<file path="config.mk">
export PLATFORM = asap7
export DESIGN_NAME = mem_arbiter
export DESIGN_NICKNAME = d
export VERILOG_FILES = /design/src/rtl/mem_arbiter.sv
export SDC_FILE = /design/constraint.sdc
export NUM_CORES = 1
export LEC_CHECK = 0
export ABC_AREA = 1
export BUFFER_PORTS_ARGS = -buffer_cell BUFx3_ASAP7_75t_R
export CAP_MARGIN = 20
export CORE_MARGIN = 2.5
export CORE_UTILIZATION = 41
export CORNER = TC
export CTS_CLUSTER_DIAMETER = 15
export DETAILED_ROUTE_END_ITERATION = 8
export PLACE_DENSITY = 0.68
export SLEW_MARGIN = 10
export SYNTH_ARGS = -nofsm -noshare
export SYNTH_HDL_FRONTEND = slang
export SYNTH_SLANG_ARGS = --single-unit
</file>
<file path="constraint.sdc">
# times in ps, capacitances in fF
create_clock -name clk -period 830 [get_ports clk]
set_clock_uncertainty 20 [all_clocks]
set_input_delay 124.5 -clock clk [delete_from_list [all_inputs] [get_ports clk]]
set_output_delay 124.5 -clock clk [all_outputs]
set_load 1 [all_outputs]
</file>
<file path="src/rtl/mem_arbiter.sv">
// mem_arbiter
// Shares one single-port unified memory between the instruction-fetch path
// and the load/store path of an RV32 core. Data accesses take priority, and a
// starvation counter forces a fetch grant after MAX_D_BURST data grants made
// while fetch was waiting. A misaligned fetch is answered with a fault pulse
// and never reaches memory.
//
// Ports
//   clk, rst                       clock, asynchronous active-high reset
//   if_req_i, if_addr_i            fetch request (held until if_ack_o)
//   if_rdata_o, if_ack_o,
//   if_fault_o                     fetch response (ack/fault are 1-cycle pulses)
//   d_req_i, d_we_i, d_addr_i,
//   d_wdata_i, d_be_i              load/store request (held until d_ack_o)
//   d_rdata_o, d_ack_o             load/store response
//   mem_req_o, mem_we_o,
//   mem_addr_o, mem_wdata_o,
//   mem_be_o                       registered memory request, held until ready
//   mem_rdata_i, mem_ready_i       memory response
//   busy_o                         a memory transfer is in progress
module mem_arbiter #(
  parameter int ADDR_W      = 32,
  parameter int DATA_W      = 32,
  parameter int MAX_D_BURST = 4
) (
  input  logic              clk,
  input  logic              rst,
  input  logic              if_req_i,
  input  logic [ADDR_W-1:0] if_addr_i,
  output logic [DATA_W-1:0] if_rdata_o,
  output logic              if_ack_o,
  output logic              if_fault_o,
  input  logic              d_req_i,
  input  logic              d_we_i,
  input  logic [ADDR_W-1:0] d_addr_i,
  input  logic [DATA_W-1:0] d_wdata_i,
  input  logic [3:0]        d_be_i,
  output logic [DATA_W-1:0] d_rdata_o,
  output logic              d_ack_o,
  output logic              mem_req_o,
  output logic              mem_we_o,
  output logic [ADDR_W-1:0] mem_addr_o,
  output logic [DATA_W-1:0] mem_wdata_o,
  output logic [3:0]        mem_be_o,
  input  logic [DATA_W-1:0] mem_rdata_i,
  input  logic              mem_ready_i,
  output logic              busy_o
);

  typedef enum logic [1:0] {
    IDLE    = 2'd0,
    BUSY_IF = 2'd1,
    BUSY_D  = 2'd2
  } state_t;

  localparam logic [3:0] MAX_CNT = 4'(MAX_D_BURST);

  state_t            state_q, state_d;
  logic              memWe_q, memWe_d;
  logic [ADDR_W-1:0] memAddr_q, memAddr_d;
  logic [DATA_W-1:0] memWdata_q, memWdata_d;
  logic [3:0]        memBe_q, memBe_d;
  logic [DATA_W-1:0] ifRdata_q, ifRdata_d;
  logic [DATA_W-1:0] dRdata_q, dRdata_d;
  logic              ifAck_q, ifAck_d;
  logic              dAck_q, dAck_d;
  logic              ifFault_q, ifFault_d;
  logic [3:0]        starveCnt_q, starveCnt_d;

  // A requester keeps req high during its own ack cycle; that cycle must not
  // be mistaken for a fresh request.
  logic ifPending, dPending, fetchWins, ifMisaligned;

  assign ifPending    = if_req_i & ~ifAck_q;
  assign dPending     = d_req_i & ~dAck_q;
  assign fetchWins    = ifPending & (~dPending | (starveCnt_q == MAX_CNT));
  assign ifMisaligned = |if_addr_i[1:0];

  always_ff @(posedge clk or posedge rst) begin
    if (rst) begin
      state_q     <= IDLE;
      memWe_q     <= 1'b0;
      memAddr_q   <= '0;
      memWdata_q  <= '0;
      memBe_q     <= '0;
      ifRdata_q   <= '0;
      dRdata_q    <= '0;
      ifAck_q     <= 1'b0;
      dAck_q      <= 1'b0;
      ifFault_q   <= 1'b0;
      starveCnt_q <= '0;
    end else begin
      state_q     <= state_d;
      memWe_q     <= memWe_d;
      memAddr_q   <= memAddr_d;
      memWdata_q  <= memWdata_d;
      memBe_q     <= memBe_d;
      ifRdata_q   <= ifRdata_d;
      dRdata_q    <= dRdata_d;
      ifAck_q     <= ifAck_d;
      dAck_q      <= dAck_d;
      ifFault_q   <= ifFault_d;
      starveCnt_q <= starveCnt_d;
    end
  end

  always_comb begin
    state_d     = state_q;
    memWe_d     = memWe_q;
    memAddr_d   = memAddr_q;
    memWdata_d  = memWdata_q;
    memBe_d     = memBe_q;
    ifRdata_d   = ifRdata_q;
    dRdata_d    = dRdata_q;
    ifAck_d     = 1'b0;
    dAck_d      = 1'b0;
    ifFault_d   = 1'b0;
    starveCnt_d = starveCnt_q;

    unique case (state_q)
      IDLE: begin
        if (fetchWins) begin
          starveCnt_d = '0;
          if (ifMisaligned) begin
            // Answered locally: fault pulse next cycle, memory untouched,
            // and the data side loses this arbitration slot.
            ifAck_d   = 1'b1;
            ifFault_d = 1'b1;
          end else begin
            state_d    = BUSY_IF;
            memWe_d    = 1'b0;
            memAddr_d  = if_addr_i;
            memWdata_d = '0;
            memBe_d    = 4'hF;
          end
        end else if (dPending) begin
          state_d    = BUSY_D;
          memWe_d    = d_we_i;
          memAddr_d  = d_addr_i;
          memWdata_d = d_wdata_i;
          memBe_d    = d_be_i;
          if (ifPending && (starveCnt_q != MAX_CNT)) begin
            starveCnt_d = starveCnt_q + 4'd1;
          end
        end
      end
      BUSY_IF: begin
        if (mem_ready_i) begin
          ifRdata_d = mem_rdata_i;
          ifAck_d   = 1'b1;
          state_d   = IDLE;
        end
      end
      BUSY_D: begin
        if (mem_ready_i) begin
          if (!memWe_q) begin
            dRdata_d = mem_rdata_i;
          end
          dAck_d  = 1'b1;
          state_d = IDLE;
        end
      end
      default: state_d = IDLE;
    endcase
  end

  // Driven straight from the state register so an async reset drops the
  // outstanding request in the same instant.
  assign mem_req_o   = (state_q != IDLE);
  assign busy_o      = (state_q != IDLE);
  assign mem_we_o    = memWe_q;
  assign mem_addr_o  = memAddr_q;
  assign mem_wdata_o = memWdata_q;
  assign mem_be_o    = memBe_q;
  assign if_rdata_o  = ifRdata_q;
  assign d_rdata_o   = dRdata_q;
  assign if_ack_o    = ifAck_q;
  assign d_ack_o     = dAck_q;
  assign if_fault_o  = ifFault_q;

endmodule

</file>
==> results of run 1 <==
[flip-flops by register name (all words and copies together) (netlist names)]
register and flops:
starveCnt_q 4, state_q 2, if_rdata_o 32, d_ack_o 1
if_fault_o 1, d_rdata_o 32, mem_we_o 1, mem_addr_o 32
if_ack_o 1, mem_be_o 4, mem_wdata_o 32
[through the flow]
| stage | power [W] | hold slack (ps) | worst slack [ps] | cell area, sq um | std cells |
|---|---|---|---|---|---|
| final | 0.00111 | 35.9 | 278 | 144 | 1325 |
| after global routing | 0.00116 | 31.9 | 254 | 144 | 1325 |
| after CTS | 0.00112 | 35.2 | 274 | 144 | 1325 |
| after detailed placement | 0.000924 | 36.8 | 214 | 137 | 1293 |
| after global placement | 0.000919 | 36.3 | 214 | 137 | 1293 |
| after floorplan | 0.000721 | 34.8 | 301 | 112 | 936 |
[metal layers]
metal | global-route usage | share of wire | up-vias
M2 | 0.152 | 0.35 | 4040
M1 | - | - | 3017
M6 | 0 | 0.0014 | 2
M4 | 0.0597 | 0.16 | 161
M5 | 0.0389 | 0.080 | 8
M3 | 0.127 | 0.41 | 542
M7 | 0 | 0 | -
[cell usage after synthesis]
cell           n  area share
INVx1        209       0.086
DFFASRHQNx1  142        0.51
NAND2x1      135        0.11
OAI21x1       68       0.075
AO21x1        67       0.055
NOR2x1        45       0.037
AND3x1        36       0.030
BUFx2         34       0.023
NAND3x1       32       0.048
AOI21x1        6      0.0066
BUFx4f         5      0.0055
AND2x2         3      0.0025
NAND2x2        3      0.0041
BUFx3          2      0.0016
OR3x1          2      0.0016
AOI211x1       1      0.0016
INVx2          1     0.00055
INVx3          1     0.00069
OA21x2         1     0.00096
TIEHIx1        1     0.00041
XOR2x2         1      0.0015
[worst max-delay path, delay by kind of cell (launching register included)]
kind                   cells  cell delay (ps)
and+or+nand+nor            3              231
buffers and inverters      1              109
DFF                        1               74
AOI/OAI and AO/OA          2               62
[where the power goes]
| part | switching (W) | internal (W) | leakage [nW] |
|---|---|---|---|
| Sequential | 0.0000522 | 0.000337 | 24.5 |
| Clock | 0.0000979 | 0.000102 | 7.52 |
| Combinational | 0.000274 | 0.000245 | 64.9 |
[cells in the final DEF, fill, tap and decap left out, drive strengths merged]
cell / instances
BUF: 300
INV: 219
DFFASRHQN: 142
TIEHI: 142
NAND2: 138
OAI21: 68
AO21: 67
NOR2: 45
AND3: 36
NAND3: 32
AOI21: 6
CKINVDC: 6
AND2: 3
OR3: 2
XOR2: 1
OA21: 1
AOI211: 1
[logic make-up after synthesis]
| logic type | share of synthesized area |
|---|---|
| flip-flops | 0.507 |
| buffers and inverters | 0.118 |
| AO/OA/AOI/OAI | 0.139 |
| XOR/XNOR | 0.00151 |
| other | 0.000412 |
| AND/OR/NAND/NOR | 0.234 |
[final cells by class]
| type | count | area (sq um) | share of cell area |
|---|---|---|---|
| sequential | 142 | 53.8 | 0.375 |
| clock buffer | 18 | 3.57 | 0.0249 |
| inverter | 211 | 9.32 | 0.0648 |
| tie | 142 | 6.21 | 0.0432 |
| timing repair buffer | 282 | 24.7 | 0.172 |
| multi-input combinational | 400 | 39.8 | 0.277 |
| clock inverter | 14 | 2.89 | 0.0201 |
| tap | 116 | 3.38 | 0.0235 |
[worst paths after layout]
check	slack, ps	depth (start not counted)	end
setup / recovery	278	6	mem_addr_o[0]
hold / removal	36	1	mem_wdata_o[5]
setup reg to reg	278	6	mem_addr_o[0]
hold reg to reg	36	1	mem_wdata_o[5]
max in group asynchronous	568	3	mem_addr_o[1]
min in group asynchronous	40	2	if_rdata_o[0]
==> flow_metrics.env, run 1 <==
export IMPL_run_status="finished, final reports clean"
export IMPL_cts_clk_slew_worst_paths_ps=17
export IMPL_static_leakage_power_nw=97.0
export IMPL_place_port_buffers=275
export IMPL_dr_wl_m3_um=1150
export IMPL_critical_path_reg2reg_startpoint="state_q[0]"
export IMPL_grt_pass1_vias=7098
export IMPL_min_period_over_period=0.665
export IMPL_fin_nets=1334
export IMPL_sequential_element_share_of_the_synthesized_area=0.507
export IMPL_fp_coreArea_sq_um=251
export IMPL_final_period_minus_worst_setup_slack_ps=552
export IMPL_first_pass_grt_wire_length_um=4220
export IMPL_post_synth_inst_count=795
export IMPL_cpMostUsedCell="NAND2x2"
export IMPL_max_slew_worst_pin_slew_ps=272
export IMPL_finalWeightedCongestion=0.516
export IMPL_worstPathCellList="NAND2x2 > AOI21x1 > NAND2x2 > NAND2x2 > INVx3 > OAI21x1"
export IMPL_hold_start="mem_wdata_o[5]"
export IMPL_cts_root_to_sink_buffers=2
export IMPL_avgRoutedWirePerCell_um=2.13
export IMPL_crit_path_end_kind="register"
export IMPL_antenna_violating_nets_post_route=0
export IMPL_fp_dieArea_sq_um=445
export IMPL_drc=0
export IMPL_final_layout_size_suffix_gt1_frac=0.269
export IMPL_post_route_util=0.572
export IMPL_critPathSlowestCell="NAND2x2"
export IMPL_clock_tree_htree_level_count=4
export IMPL_dp_hpwl_um=2210
export IMPL_timing_slew_headroom=0.150
export IMPL_layout_filler_cells=1440
export IMPL_dr_pass1_iters=4
export IMPL_max_cap_viol_count=0
export IMPL_unrepaired_setup_endpoints_after_global_routing="no"
export IMPL_postCtsResizedCells=0
export IMPL_grt_ovfl_total=0
export IMPL_finalHoldViolCount=0
export IMPL_totalNegativeSetupSlack_ps=0
export IMPL_tritoncts_clock_tree="built"
export IMPL_die_width_um=21.1
export IMPL_yosys_warnings=1
export IMPL_clock_sinks=142
export IMPL_global_route_usage_total=0.0753
export IMPL_synth_seq_cells=142
export IMPL_postRouteWirelength_um=2820
export IMPL_setup_worst_path_start_class="register"
export IMPL_m2_length_um=976
export IMPL_worst_skew_pair_late_latency_ps=83
export IMPL_timing_critical_path_slowest_cell_delay_ps=141
export IMPL_setup_violations_final=0
export IMPL_cts_setup_buffers=0
export IMPL_area_growth_synth_to_final_pct=35.3
export IMPL_die_h_um=21.1
export IMPL_synth_cell_type_count=21
export IMPL_ir_worst_vdd_mv=3.00
export IMPL_power_density_nw_per_um2=7710
export IMPL_critical_path_required_ps=867
export IMPL_pin_count_of_the_biggest_net_entering_global_routing=88
export IMPL_placementRows=58
export IMPL_cts_hold_buf=0
export IMPL_drt_iter0_markers=200
export IMPL_critical_path_class="register to register"
export IMPL_synthesis_area_sq_um=106
export IMPL_worst_ep_arrival_time_ps=589
export IMPL_antenna_cells_inserted=0
export IMPL_timing_critical_path_from="state_q[0]"
export IMPL_clk_root_buffer_cell="BUFx4"
export IMPL_final_max_slew_violation_count=0
export IMPL_worstPathMaxFanout=36
export IMPL_fmaxAchievable_mhz=1810
export IMPL_initial_standard_cell_utilization_of_the_core=0.423
export IMPL_tritoncts_num_buffers=17
export IMPL_min_path_type="register to register"
export IMPL_via_count=7770
export IMPL_drt_vias_per_instance=5.86
export IMPL_detailroute_wirelength_m4_um=461
export IMPL_syn_mean_instance_area_sq_um=0.134
export IMPL_top_level_ports=276
Note: power is estimated with default switching activity, not from simulation.
==> inputs of run 2 (changes only) <==
clock period = 549 ps   (was 830 ps; I/O delays follow)
==> flow_metrics.env, run 2 (synthesis gave the netlist of run 1 again) <==
export IMPL_run_status="finished, final reports clean"
export IMPL_worst_skew_pair_late_latency_ps=83
export IMPL_cpMostUsedCell="OAI21x1"
export IMPL_critPathSlowestCell="INVx2"
export IMPL_highest_count_cells_in_the_layout_ignoring_fill_and_taps="284 x BUFx3, 208 x INVx1, 142 x DFFASRHQNx1, 142 x TIEHIx1, 135 x NAND2x1"
export IMPL_ir_worst_vdd_mv=4.63
export IMPL_via_count=8141
export IMPL_finalWeightedCongestion=0.510
export IMPL_critical_path_top_delay_family="buffers and inverters"
export IMPL_placementRows=58
export IMPL_static_leakage_power_nw=103
export IMPL_setup_worst_path_start_class="register"
export IMPL_avgRoutedWirePerCell_um=2.08
export IMPL_power_density_nw_per_um2=11300
export IMPL_mostFrequentLayoutCell="BUFx3"
export IMPL_timing_slew_headroom=0.315
export IMPL_fmaxAchievable_mhz=2820
export IMPL_pre_cts_slack_ps=181
export IMPL_grt_ovfl_total=0
export IMPL_drc=0
export IMPL_finalHoldViolCount=0
export IMPL_clk_root_buffer_cell="BUFx4"
export IMPL_register_area_sq_um=53.8
export IMPL_tritoncts_clock_tree="built"
export IMPL_drt_iter0_markers=174
export IMPL_cts_root_to_sink_buffers=2
export IMPL_initial_standard_cell_utilization_of_the_core=0.423
export IMPL_fp_dieArea_sq_um=445
export IMPL_dp_hpwl_um=2240
export IMPL_final_area_sq_um=149
export IMPL_dr_pass1_iters=2
export IMPL_fp_coreArea_sq_um=251
export IMPL_place_port_buffers=275
export IMPL_min_period_over_period=0.645
export IMPL_die_width_um=21.1
export IMPL_top_level_ports=276
export IMPL_first_pass_grt_wire_length_um=4360
export IMPL_final_layout_size_suffix_gt1_frac=0.311
export IMPL_max_cap_viol_count=0
export IMPL_antenna_cells_inserted=0
export IMPL_setup_violations_final=0
export IMPL_cp_buffers_inverters=1
export IMPL_post_route_util=0.594
export IMPL_drt_vias_per_instance=5.82
export IMPL_cts_clk_slew_worst_paths_ps=16
export IMPL_fin_nets=1408
export IMPL_final_period_minus_worst_setup_slack_ps=354
export IMPL_antenna_violating_nets_post_route=0
export IMPL_worstPathCellList="AND2x2 > AOI21x1 > OAI21x1 > INVx2 > NAND2x1 > OAI21x1"
export IMPL_critical_path_class="register to register"
export IMPL_crit_path_end_kind="register"
export IMPL_worstPathMaxFanout=33
export IMPL_grt_pass1_vias=7546
export IMPL_max_slew_worst_pin_slew_ps=219
export IMPL_unrepaired_setup_endpoints_after_global_routing="no"
export IMPL_timing_critical_path_slowest_cell_delay_ps=91
export IMPL_multi_input_comb_area_sq_um=39.8
export IMPL_final_max_slew_violation_count=0
export IMPL_layout_filler_cells=1370
export IMPL_area_growth_synth_to_final_pct=40.4
export IMPL_postRouteWirelength_um=2910
export IMPL_critical_path_required_ps=589
export IMPL_global_route_usage_total=0.0770
export IMPL_pin_count_of_the_biggest_net_entering_global_routing=76
export IMPL_min_path_type="input pin to register"
export IMPL_clock_tree_htree_level_count=4
export IMPL_cts_setup_buffers=0
export IMPL_totalNegativeSetupSlack_ps=0
export IMPL_die_h_um=21.1
export IMPL_worst_ep_arrival_time_ps=394
export IMPL_detailed_place_area_sq_um=138
export IMPL_tritoncts_num_buffers=17
export IMPL_setup_ws_ps=195
export IMPL_clock_sinks=142
## run 2: worst paths after layout
| path | startpoint | to | slack (ps) | depth (start not counted) |
|---|---|---|---|---|
| hold / removal | mem_ready_i | state_q[1] | 6 | 3 |
| setup / recovery | starveCnt_q[0] | mem_wdata_o[4] | 195 | 6 |
| max in group asynchronous | rst | mem_wdata_o[22] | 343 | 4 |
| setup reg to reg | starveCnt_q[0] | mem_wdata_o[4] | 195 | 6 |
| min in group asynchronous | rst | d_rdata_o[0] | 18 | 3 |
| hold reg to reg | mem_wdata_o[15] | mem_wdata_o[15] | 36 | 1 |
## run 2: tightest hold or removal path, stage by stage
cell and delay, ps:
BUFx3 15, OR3x1 17, NAND2x1 8
## run 2: area by class of cell
type,count,share of cell area
sequential,142,0.361
multi-input combinational,400,0.267
timing repair buffer,356,0.203
inverter,211,0.0625
tie,142,0.0417
clock buffer,19,0.0253
tap,116,0.0227
clock inverter,13,0.0166
## run 2: power by group
group	internal, W	total, W	switching (W)	leakage (nW)
sequential	0.000509	0.000591	0.0000817	24.5
combinational	0.000377	0.000793	0.000416	70.6
clock	0.000158	0.000301	0.000143	7.46
## run 2: per-stage QoR
stage	hold WS, ps	power, W	std cells
floorplan	34.8	0.00109	936
global placement	36.4	0.00139	1297
detailed placement	36.6	0.00140	1297
CTS	2.73	0.00171	1398
global route	2.59	0.00176	1399
finish	5.70	0.00169	1399
## run 2: per-layer routing
layer / routed length [um] / vias to the layer above / track usage
M1: - / 3165 / -
M2: 1030 / 4271 / 0.159
M3: 1240 / 533 / 0.136
M4: 440 / 160 / 0.0527
M5: 195 / 8 / 0.0345
M6: 0 / 4 / 0
M7: 0 / - / 0
## run 2: what timing repair did
action | CTS | global route
hold buffers | 69 | 1
hold endpoints to repair | 69 | 2
resized for setup | 0 | 0
